`src/rtl/cute_key_sched.sv`:
```
// Key provider for time-varying-key locked FSMs: loads NUM_KEYS keys, holds the
// locked core in reset until started, then cycles keyinput every PHASE_LEN clocks.
module cute_key_sched #(
    parameter int KEY_W     = 6,
    parameter int NUM_KEYS  = 2,
    parameter int PHASE_LEN = 4,
    localparam int IDX_W    = (NUM_KEYS > 1) ? $clog2(NUM_KEYS) : 1
) (
    input  logic             clk,
    input  logic             rst,
    input  logic             cfg_valid,
    input  logic [KEY_W-1:0] cfg_data,
    output logic             cfg_ready,
    input  logic             cfg_clear,
    input  logic             start,
    input  logic             stop,
    output logic [KEY_W-1:0] keyinput,
    output logic             lock_rst,
    output logic [IDX_W-1:0] key_idx,
    output logic             loaded,
    output logic             running
);

    // cfg handshake: a word transfers on a rising edge where cfg_valid and
    // cfg_ready are both high; cfg_ready depends only on state, never on cfg_valid.

    localparam int PH_W = (PHASE_LEN > 1) ? $clog2(PHASE_LEN) : 1;
    localparam logic [PH_W-1:0]  PH_LAST  = PH_W'(PHASE_LEN - 1);
    localparam logic [IDX_W-1:0] IDX_LAST = IDX_W'(NUM_KEYS - 1);

    typedef enum logic [1:0] {
        S_EMPTY  = 2'd0,
        S_LOADED = 2'd1,
        S_RUN    = 2'd2
    } state_t;

    state_t           state_q, state_d;
    logic [IDX_W-1:0] ptr_q, ptr_d;
    logic [PH_W-1:0]  phase_q, phase_d;
    logic [IDX_W-1:0] idx_q, idx_d;
    logic [KEY_W-1:0] key_q [NUM_KEYS];
    logic [KEY_W-1:0] key_d [NUM_KEYS];

    // State register
    always_ff @(posedge clk) begin
        if (!rst) begin
            state_q <= S_EMPTY;
            ptr_q   <= '0;
            phase_q <= '0;
            idx_q   <= '0;
            for (int i = 0; i < NUM_KEYS; i++) begin
                key_q[i] <= '0;
            end
        end else begin
            state_q <= state_d;
            ptr_q   <= ptr_d;
            phase_q <= phase_d;
            idx_q   <= idx_d;
            for (int i = 0; i < NUM_KEYS; i++) begin
                key_q[i] <= key_d[i];
            end
        end
    end

    // Next state; the schedule counter is split into key index and phase within key
    always_comb begin
        state_d = state_q;
        ptr_d   = ptr_q;
        phase_d = phase_q;
        idx_d   = idx_q;
        for (int i = 0; i < NUM_KEYS; i++) begin
            key_d[i] = key_q[i];
        end

        if (cfg_clear) begin
            state_d = S_EMPTY;
            ptr_d   = '0;
            phase_d = '0;
            idx_d   = '0;
            for (int i = 0; i < NUM_KEYS; i++) begin
                key_d[i] = '0;
            end
        end else begin
            case (state_q)
                S_EMPTY: begin
                    if (cfg_valid) begin
                        key_d[ptr_q] = cfg_data;
                        if (ptr_q == IDX_LAST) begin
                            state_d = S_LOADED;
                            ptr_d   = '0;
                        end else begin
                            ptr_d = IDX_W'(ptr_q + 1);
                        end
                    end
                end
                S_LOADED: begin
                    // stop outranks start, so a simultaneous pair stays here
                    if (start && !stop) begin
                        state_d = S_RUN;
                        phase_d = '0;
                        idx_d   = '0;
                    end
                end
                S_RUN: begin
                    if (stop) begin
                        state_d = S_LOADED;
                        phase_d = '0;
                        idx_d   = '0;
                    end else if (phase_q == PH_LAST) begin
                        phase_d = '0;
                        idx_d   = (idx_q == IDX_LAST) ? '0 : IDX_W'(idx_q + 1);
                    end else begin
                        phase_d = PH_W'(phase_q + 1);
                    end
                end
                default: begin
                    state_d = S_EMPTY;
                end
            endcase
        end
    end

    // Outputs decode registers only, so keyinput settles right after each rising edge
    always_comb begin
        cfg_ready = (state_q == S_EMPTY);
        loaded    = (state_q == S_LOADED) || (state_q == S_RUN);
        running   = (state_q == S_RUN);
        lock_rst  = (state_q != S_RUN);
        keyinput  = '0;
        key_idx   = '0;
        if (state_q == S_RUN) begin
            keyinput = key_q[idx_q];
            key_idx  = idx_q;
        end
    end

endmodule

```
`config.mk`:
```
export PLATFORM = asap7
export DESIGN_NAME = cute_key_sched
export DESIGN_NICKNAME = d
export VERILOG_FILES = /design/src/rtl/cute_key_sched.sv
export SDC_FILE = /design/constraint.sdc
export NUM_CORES = 1
export LEC_CHECK = 0
export BUFFER_PORTS_ARGS = -buffer_cell BUFx2_ASAP7_75t_R
export CORE_MARGIN = 1
export CORE_UTILIZATION = 48
export CORNER = TC
export CTS_CLUSTER_DIAMETER = 5
export CTS_CLUSTER_SIZE = 10
export DETAILED_ROUTE_END_ITERATION = 16
export PLACE_DENSITY = 0.85
export REMOVE_ABC_BUFFERS = 1
export SYNTH_ARGS = -nofsm -noshare
export SYNTH_HDL_FRONTEND = slang
export SYNTH_SLANG_ARGS = --single-unit
```
`constraint.sdc`:
```
# times in ps, capacitances in fF
create_clock -name clk -period 220 [get_ports clk]
set_input_delay 0 -clock clk [delete_from_list [all_inputs] [get_ports clk]]
set_output_delay 0 -clock clk [all_outputs]
set_load 2 [all_outputs]
```
# Word-level counts from Yosys, hierarchy flattened
# Memories as Yosys holds them, arrays and structs flattened. A register that Yosys moved wholly into a read port is not among the register bits.
# Cells that the tools add are included.
word_totals:
  ff_bits: 6
  ramBits: 12
  input_bits: 12
  out_inout_bits: 11
  word_cells: 63
  mem_count: 1
classes:
  addsub: 3
  n_lt_le_gt_ge: 2
  eq_ne: 9
  muxes: 29
  bitwise_logic: 4
  reduce_logical: 11
mem_list:
  columns: ["memory", "depth", "word_bits", "rd", "rd_clocked_by_memory_dff", "wr", "line", "rtl"]
  rows:
  - ["key_q", 2, 6, 3, 1, 2, "41", "logic [KEY_W-1:0] key_q [NUM_KEYS];"]
ops:
  columns: ["cell", "n"]
  rows:
  - ["2-to-1 mux 12 bit", 3]
  - ["2-to-1 mux 6 bit", 4]
  - ["2-to-1 mux 2 bit", 7]
  - ["bitwise mux 12 bit", 1]
  - ["2-to-1 mux 1 bit", 10]
  - ["!= test 2 bit, second input constant", 4]
  - ["demux 6 bit (select 1 bit)", 1]
  - ["one-hot mux 2 bit (3 select lines)", 1]
  - ["equality test 2 bit, second input constant", 2]
  - ["one-hot mux 2 bit (2 select lines)", 1]
  - ["AND reduction 2 bit", 2]
  - ["AND reduction 4 bit", 1]
  - ["!= test 3 x 2 -> 1 bit, second input constant", 1]
  - ["AND reduction 3 bit", 1]
  - ["adder 1 bit, second input constant", 2]
  - ["adder 2 x 1 -> 2 bit, second input constant", 1]
  - ["equality test 2 x 1 -> 1 bit, second input constant", 1]
  - ["greater-or-equal comparator 2 bit, second input constant", 1]
  - ["logical AND 1 bit", 2]
  - ["zero test 2 bit", 1]
  - ["less-than comparator 2 x 1 -> 1 bit, second input constant", 1]
  - ["!= test 2 x 1 -> 1 bit, second input constant", 1]
  - ["NOT 1 -> 2 bit", 1]
  - ["OR 1 bit", 2]
  - ["6 further kinds", 6]

# Longest topological paths before layout
# Gate-level depths: netlist of run 1.
logic_depth:
  depth_word: 10
  ltp_mapped: 7
  ltp_nobuf: 5

# Worst setup path before layout of run 1
# Ideal clock, no wire load.
synth_path:
  path_kind: "register -> register"
  from: "reg state_q[0]"
  to: "mem key_q[0][0]"
  setup_ps: 20.1
  arrival_time_ps: 198.9
  required_ps: 199.9
  path_slack_ps: 0.9
  stages_incl_launch_ff: 7
  path_buffers: 2
  synth_period_minus_slack_ps: 219.1
  path_cell_list: "DFFHQNx1 -> AND3x1 -> BUFx6f -> NAND2x2 -> BUFx6f -> NAND2x1 -> OA211x2"
synth_rtl:
  columns: ["item", "line", "rtl"]
  rows:
  - ["start, declared", "37", "state_t state_q, state_d;"]
  - ["start signal, assigned", "55", "state_q <= state_d;"]
  - ["end, declared", "41", null]

# Worst setup path after layout of run 1
layout_path:
  from: "reg state_q[1]"
  to: "out keyinput[1]"
layout_between:
  elab_chain_len: 2
layout_lines:
  columns: ["item", "line", "rtl"]
  rows:
  - ["equality test 2 bit", "131", "if (state_q == S_RUN) begin"]
  - ["2-to-1 mux 6 bit", "131", null]
  - ["end, declared", "17", "output logic [KEY_W-1:0] keyinput,"]
# No other way between the ends.

==> flow_metrics.py, run 1 <==
metrics = {
    "floorplan": {
        "ios": 23,
        "start_util": 0.502,
        "die_area_um2": 53.7,
        "core_um2": 27.1,
        "dieHeight_um": 7.33,
        "rows": 19,
        "chipWidth_um": 7.33,
    },
    "timing": {
        "fin_skew_ps": 4.16,
        "fin_crit_ps": 225,
        "drv_slew": 0,
        "rsz0062_at_grt": "true",
        "finalWorstSetupSlack_ps": -5.46,
        "fmax_mhz": 4440,
        "final.period_utilization": 1.02,
        "slew_headroom": 0.789,
        "fin_tns_setup_ps": -30.1,
        "hold_viol_final": 0,
        "setup_violations": 6,
        "tightest_slew_ps": 67.5,
    },
    "routing": {
        "routedLengthm2_um": 96,
        "m4_length_um": 29,
        "route.detailed.drc": 0,
        "vias": 1094,
        "firstDrtPassIters": 2,
        "drt-total-wl_um": 272,
        "drtIter0Drc": 9,
        "wl_m3_um": 135,
        "wl_per_cell_um": 1.42,
        "antenna_left": 0,
        "detail_route.vias_per_cell": 5.73,
    },
    "clock_network": {
        "cts.sinks": 19,
        "cts.clk_slew.worst_paths_ps": 32,
        "clock_latency_ps": 46,
        "cts-htree-levels": 1,
        "cts.root.buffer_cell": "BUFx2",
        "cts_tree": "done",
        "cts_max_path_buffers": 2,
        "cts_buffers": 3,
    },
    "setup_path": {
        "cp-start-kind": "flip-flop",
        "cpMostUsedCell": "BUFx3",
        "cp_slowest_cell": "DFFHQNx1",
        "path_cells": "BUFx3 > INVx3 > NAND2x2 > INVx2 > OA211x2 > BUFx3",
        "worstPathArrival_ps": 225,
        "crit_family": "buffers and inverters",
        "crit_type": "reg2out",
        "worstSetupEndpoint": "keyinput[1]",
        "crit_cells": 6,
        "reg2reg_from": "state_q[0]",
        "worst-path-buf-inv": 4,
        "r2r-end": "key_q[1][2]",
        "critPathMaxFanout": 3,
        "reg2reg_slack_ps": 8,
        "startpoint": "state_q[1]",
        "worstSetupEndpointType": "output pin",
        "max_stage_delay_ps": 61,
        "cp.required_ps": 220,
        "reg2reg_depth": 5,
    },
    "global_route": {
        "grt_first_pass_wirelength_um": 460,
        "grt_max_degree": 18,
        "gr-total-overflow": 0,
        "first_global_vias": 1128,
        "track_usage": 0.0682,
    },
    "place": {
        "hpwlAfterDp_um": 183,
        "port_buffers": 22,
        "post-place-ws_ps": 18.5,
        "dpl_cell_area_um2": 16.0,
        "gp_congestion": 0.507,
    },
    "final_layout": {
        "n_antenna_cell": 0,
        "drive_gt1_frac": 0.542,
        "area_growth_pct": 35.7,
        "nFillCells": 154,
        "final_nets": 166,
        "fin_util": 0.682,
        "stdcell_area_um2": 18.5,
    },
    "logic_synthesis": {
        "synth_xor_area_frac": 0.0118,
        "ys_seq_area_frac": 0.406,
        "synth-seq-cells": 19,
        "synth-simple-area-share": 0.203,
        "yosys_warnings": 1,
        "synth_area_leaders": "DFFHQNx1, OA211x2, NAND2x1",
        "synth_area_per_cell_um2": 0.129,
        "synth.distinct_cells": 19,
        "synth_compound_area_frac": 0.276,
        "syn_inst": 106,
        "synth_comb_area_leader": "compound AO/OA/AOI/OAI gates",
        "yosysTopAreaCell": "DFFHQNx1",
        "netlist.area_leader.share": 0.406,
        "synth_adder_area_share": 0,
        "syn_area_um2": 13.6,
    },
    "power_and_ir_drop": {
        "power_density_mw_per_mm2": 10700,
        "p_leak_nw": 19.1,
        "vdd_drop_max_v": 0.00600,
    },
    "run": {
        "max_cap_viol_count": 0,
    },
    "status": {
        "outcome": "finished, violations left",
        "violations": "setup timing",
    },
    "hold_path": {
        "hold_path_class": "in2reg",
    },
}
==> flip-flops by register name (all words and copies together), names as in the netlist, named ones only <==
name,count
ptr_q,1
key_q,12
idx_q,1
state_q,2
phase_q,2
==> worst min-delay path by stage <==
stage | start | depth (start not counted) | slack [ps] | endpoint
after floorplan | cfg_data[0] | 1 | 19 | key_q[0][0]
after global placement | cfg_data[4] | 2 | 37 | key_q[1][4]
after detailed placement | cfg_data[5] | 2 | 37 | key_q[0][5]
after CTS | cfg_data[3] | 3 | 0.04 | key_q[0][3]
after global routing | start | 3 | 1 | state_q[1]
final | start | 3 | 3 | state_q[1]
==> power by group <==
part           switching (W)  total (W)  internal (W)
registers         0.00000161   0.000106      0.000104
logic              0.0000120  0.0000260     0.0000140
clock network      0.0000319  0.0000650     0.0000331
total              0.0000455   0.000197      0.000152
==> placed cells by master, fill, tap and decap left out, types with 2 or more instances in the layout <==
cell       n
OA211x2   20
BUFx2     36
DFFHQNx1  18
OR2x2      2
AND3x1     4
BUFx3     12
INVx1     14
AND4x1     2
AO21x1     8
NAND2x1   14
OAI21x1    3
NAND2x2    2
AND2x2     2
OR3x1      4
BUFx6f     3
AOI21x1    2
==> kinds of logic (layout without fill, tap and decap cells) <==
group / Yosys count / after routing
buffers and inverters: 22 / 69
AOI/OAI and AO/OA: 34 / 34
and+or+nand+nor: 30 / 30
DFF: 19 / 19
xor gates and xnor gates: 1 / 1
==> through the flow <==
stage                     std cells  total power (W)  hold slack (ps)
after floorplan                 100         0.000124             19.4
after CTS                       189         0.000197           0.0353
after detailed placement        164         0.000131             37.3
final                           191         0.000197             2.71
after global placement          164         0.000131             37.0
after global routing            191         0.000202             1.50
==> timing repair <==
action | CTS | global route
setup buffers | 5 | 1
hold endpoints to repair | 14 | 3
cloned | 1 | 0
pin swaps | 1 | 2
endpoints found under the setup margin | 6 | 10
hold buffers | 15 | 2
gates resized for setup | 11 | 2
==> routing by layer <==
metal | GRT usage | part of all wire
M7 | 0 | 0
M6 | 0 | 0
M5 | 0.0214 | 0.037
M4 | 0.0282 | 0.11
M3 | 0.148 | 0.50
M2 | 0.133 | 0.35
==> tightest hold or removal path: stages <==
cell	delay [ps]
BUFx2	17
AND3x1	17
OA211x2	30
==> synth_stat cells <==
| cell | count |
|---|---|
| OAI21x1 | 3 |
| OR2x2 | 2 |
| AND2x2 | 2 |
| OA211x2 | 20 |
| INVx2 | 2 |
| OAI22x1 | 1 |
| NAND2x2 | 2 |
| AO21x1 | 8 |
| BUFx2 | 2 |
| AND4x1 | 2 |
| AOI21x1 | 2 |
| BUFx3 | 1 |
| INVx1 | 14 |
| OR3x1 | 4 |
| XOR2x2 | 1 |
| AND3x1 | 4 |
| BUFx6f | 3 |
| DFFHQNx1 | 19 |
| NAND2x1 | 14 |
==> layout make-up <==
type | instances | area [µm²] | area share
Timing Repair Buffer | 48 | 3.89 | 0.210
Tap cell | 38 | 1.11 | 0.0599
Sequential cell | 19 | 5.55 | 0.300
Inverter | 16 | 0.773 | 0.0418
Multi-Input combinational cell | 65 | 6.69 | 0.362
Timing Repair inverter | 1 | 0.0583 | 0.00315
Clock buffer | 4 | 0.423 | 0.0229
Note: power is estimated with default switching activity, not from simulation.
==> inputs of run 2 (changes only) <==
Settings changed: CAP_MARGIN set to 20, CORE_UTILIZATION 48 to 40, PLACE_DENSITY 0.85 to 0.75.
==> run 2 against run 1 <==
Net effect:
- register-to-register slack got worse by 10 ps
- critical endpoint is now keyinput[2]
- worst hold slack gained 1.9 ps
- highest routed layer unchanged
- flip-flop and latch count did not move
- non-clock buffer count grew 1
- the run still ends with setup timing unresolved
- fmax increased by 0.29%
- wire length is 0.74% lower
- via count is 2.6% higher
- design area grew 1.3%
- sequential power hardly changed
==> flow_metrics.py, run 2 (synthesis results as in run 1) <==
metrics = {
    "setup_path": {
        "worst-path-buf-inv": 4,
        "reg2reg_from": "state_q[1]",
        "crit_family": "buffers and inverters",
        "crit_type": "reg2out",
        "worstSetupEndpointType": "output pin",
        "cp-start-kind": "flip-flop",
        "critPathMaxFanout": 3,
        "reg2reg_depth": 8,
        "cp.required_ps": 220,
        "reg2reg_slack_ps": -2,
        "path_cells": "BUFx3 > INVx3 > NAND2x2 > INVx2 > OA211x2 > BUFx3",
        "max_stage_delay_ps": 60,
        "r2r-end": "state_q[0]",
        "cp_slowest_cell": "DFFHQNx1",
        "cpMostUsedCell": "BUFx3",
        "worstPathArrival_ps": 225,
    },
    "floorplan": {
        "core_um2": 32.8,
        "die_area_um2": 61.4,
        "start_util": 0.416,
        "ios": 23,
        "chipWidth_um": 7.84,
        "rows": 21,
        "dieHeight_um": 7.84,
    },
    "hold_path": {
        "min_to": "ptr_q",
        "hold_depth": 3,
        "hold_path_class": "in2reg",
        "hp-start": "rst",
    },
    "timing": {
        "fin_crit_ps": 225,
        "fmax_mhz": 4450,
        "finalWorstSetupSlack_ps": -4.81,
        "fin_skew_ps": 3.51,
        "setup_violations": 9,
        "rsz0062_at_grt": "true",
        "hold_viol_final": 0,
        "final.period_utilization": 1.02,
        "slew_headroom": 0.794,
        "tightest_slew_ps": 65.9,
        "drv_slew": 0,
    },
    "clock_network": {
        "cts_tree": "done",
        "cts.root.buffer_cell": "BUFx2",
        "cts.clk_slew.worst_paths_ps": 33,
        "cts_buffers": 3,
        "cts.sinks": 19,
        "clock_latency_ps": 46,
        "cts-htree-levels": 1,
        "cts_max_path_buffers": 2,
    },
    "final_layout": {
        "top_register": "key_q",
        "final_nets": 167,
        "layout_commonest_cell": "BUFx2",
        "final_cells": 196,
        "stdcell_area_um2": 18.7,
        "final_cell_mix": "BUFx2, OA211x2, DFFHQNx1",
        "n_antenna_cell": 0,
        "drive_gt1_frac": 0.545,
        "area_growth_pct": 37.5,
        "largest_reg_flops": 12,
        "reg_top3": "key_q (12), phase_q (2), state_q (2)",
    },
    "routing": {
        "detail_route.vias_per_cell": 5.72,
        "drtIter0Drc": 8,
        "wl_per_cell_um": 1.38,
        "vias": 1122,
        "route.detailed.drc": 0,
        "firstDrtPassIters": 2,
        "antenna_left": 0,
        "drt-total-wl_um": 270,
    },
    "global_route": {
        "gr-total-overflow": 0,
        "first_global_vias": 1078,
        "grt_max_degree": 18,
        "track_usage": 0.0592,
        "grt_first_pass_wirelength_um": 461,
    },
    "place": {
        "numPlacedInstances": 168,
        "dpl_cell_area_um2": 16.1,
        "gp_congestion": 0.499,
        "hpwlAfterDp_um": 184,
        "port_buffers": 22,
    },
    "power_and_ir_drop": {
        "power_density_mw_per_mm2": 10500,
        "vdd_drop_max_v": 0.00622,
        "p_leak_nw": 19.7,
    },
    "run": {
        "max_cap_viol_count": 0,
    },
    "status": {
        "violations": "setup timing",
        "outcome": "finished, violations left",
    },
}
run 2: cell types whose count changed in the layout (fill, tap and decap cells not counted):
cell / delta
BUFx3: +4
BUFx2: -3
run 2: per-stage QoR:
stage / utilization / hold slack (ps) / total power [W] / setup WS (ps) / TNS (ps)
2_1_floorplan: - / 19.4 / 0.000124 / -7.01 / -42.0
3_3_place_gp: 0.493 / 37.0 / 0.000131 / 24.9 / 0
3_5_place_dp: 0.493 / 37.1 / 0.000131 / 22.2 / 0
4_1_cts: 0.563 / 0.0215 / 0.000196 / -2.75 / -14.8
5_1_grt: 0.572 / 3.68 / 0.000201 / -13.7 / -109
6_report: 0.572 / 4.59 / 0.000197 / -4.81 / -27.7
run 2: where the power goes:
group / total (W) / switching, W / internal [W] / leakage, nW
Sequential: 0.000106 / 0.00000158 / 0.000104 / 4.24
Clock: 0.0000651 / 0.0000320 / 0.0000331 / 0.512
Combinational: 0.0000253 / 0.0000117 / 0.0000136 / 14.9
Total: 0.000197 / 0.0000453 / 0.000151 / 19.7
run 2: timing repair:
| item | CTS | global route |
|---|---|---|
| hold buffers | 15 | 1 |
| gates cloned | 1 | 0 |
| endpoints found under the hold margin | 14 | 2 |
| pin swaps | 1 | 3 |
| setup endpoints to repair | 6 | 10 |
| setup buffers | 6 | 1 |
| resized for setup | 11 | 4 |
run 2: worst reg2reg max path, stage delays in order, from the launching register on:
cell      delay, ps
DFFHQNx1         60
BUFx3            23
INVx3             9
BUFx3            18
BUFx6f           16
AO21x1           23
NAND2x1          11
AND4x1           34
BUFx3            19
run 2: worst max-delay path by stage:
| stage | to | depth (start not counted) | slack (ps) | startpoint |
|---|---|---|---|---|
| 2_1_floorplan | key_q[0][0] | 4 | -7 | state_q[0] |
| 3_3_place_gp | flip-flop | 6 | 25 | state_q[1] |
| 3_5_place_dp | idx_q | 6 | 22 | state_q[1] |
| 4_1_cts | keyinput[4] | 6 | -3 | state_q[1] |
| 5_1_grt | keyinput[0] | 6 | -14 | state_q[1] |
| 6_report | keyinput[2] | 6 | -5 | state_q[1] |
run 2: final cells by class:
cell class	instances	area, µm²
repair inverters	1	0.0583
well taps	42	1.22
repair buffers	49	4.02
clock buffers	4	0.423
inverters	16	0.773
flip-flops and latches	19	5.55
fillers	180	14.0
multi-input cells	65	6.69
run 2: routing by layer:
layer	wire (µm)	vias up	track usage
M7	0	-	0
M4	26	12	0.0271
M6	0	0	0
M1	-	458	-
M3	134	52	0.124
M2	103	600	0.123
M5	6	0	0.0137
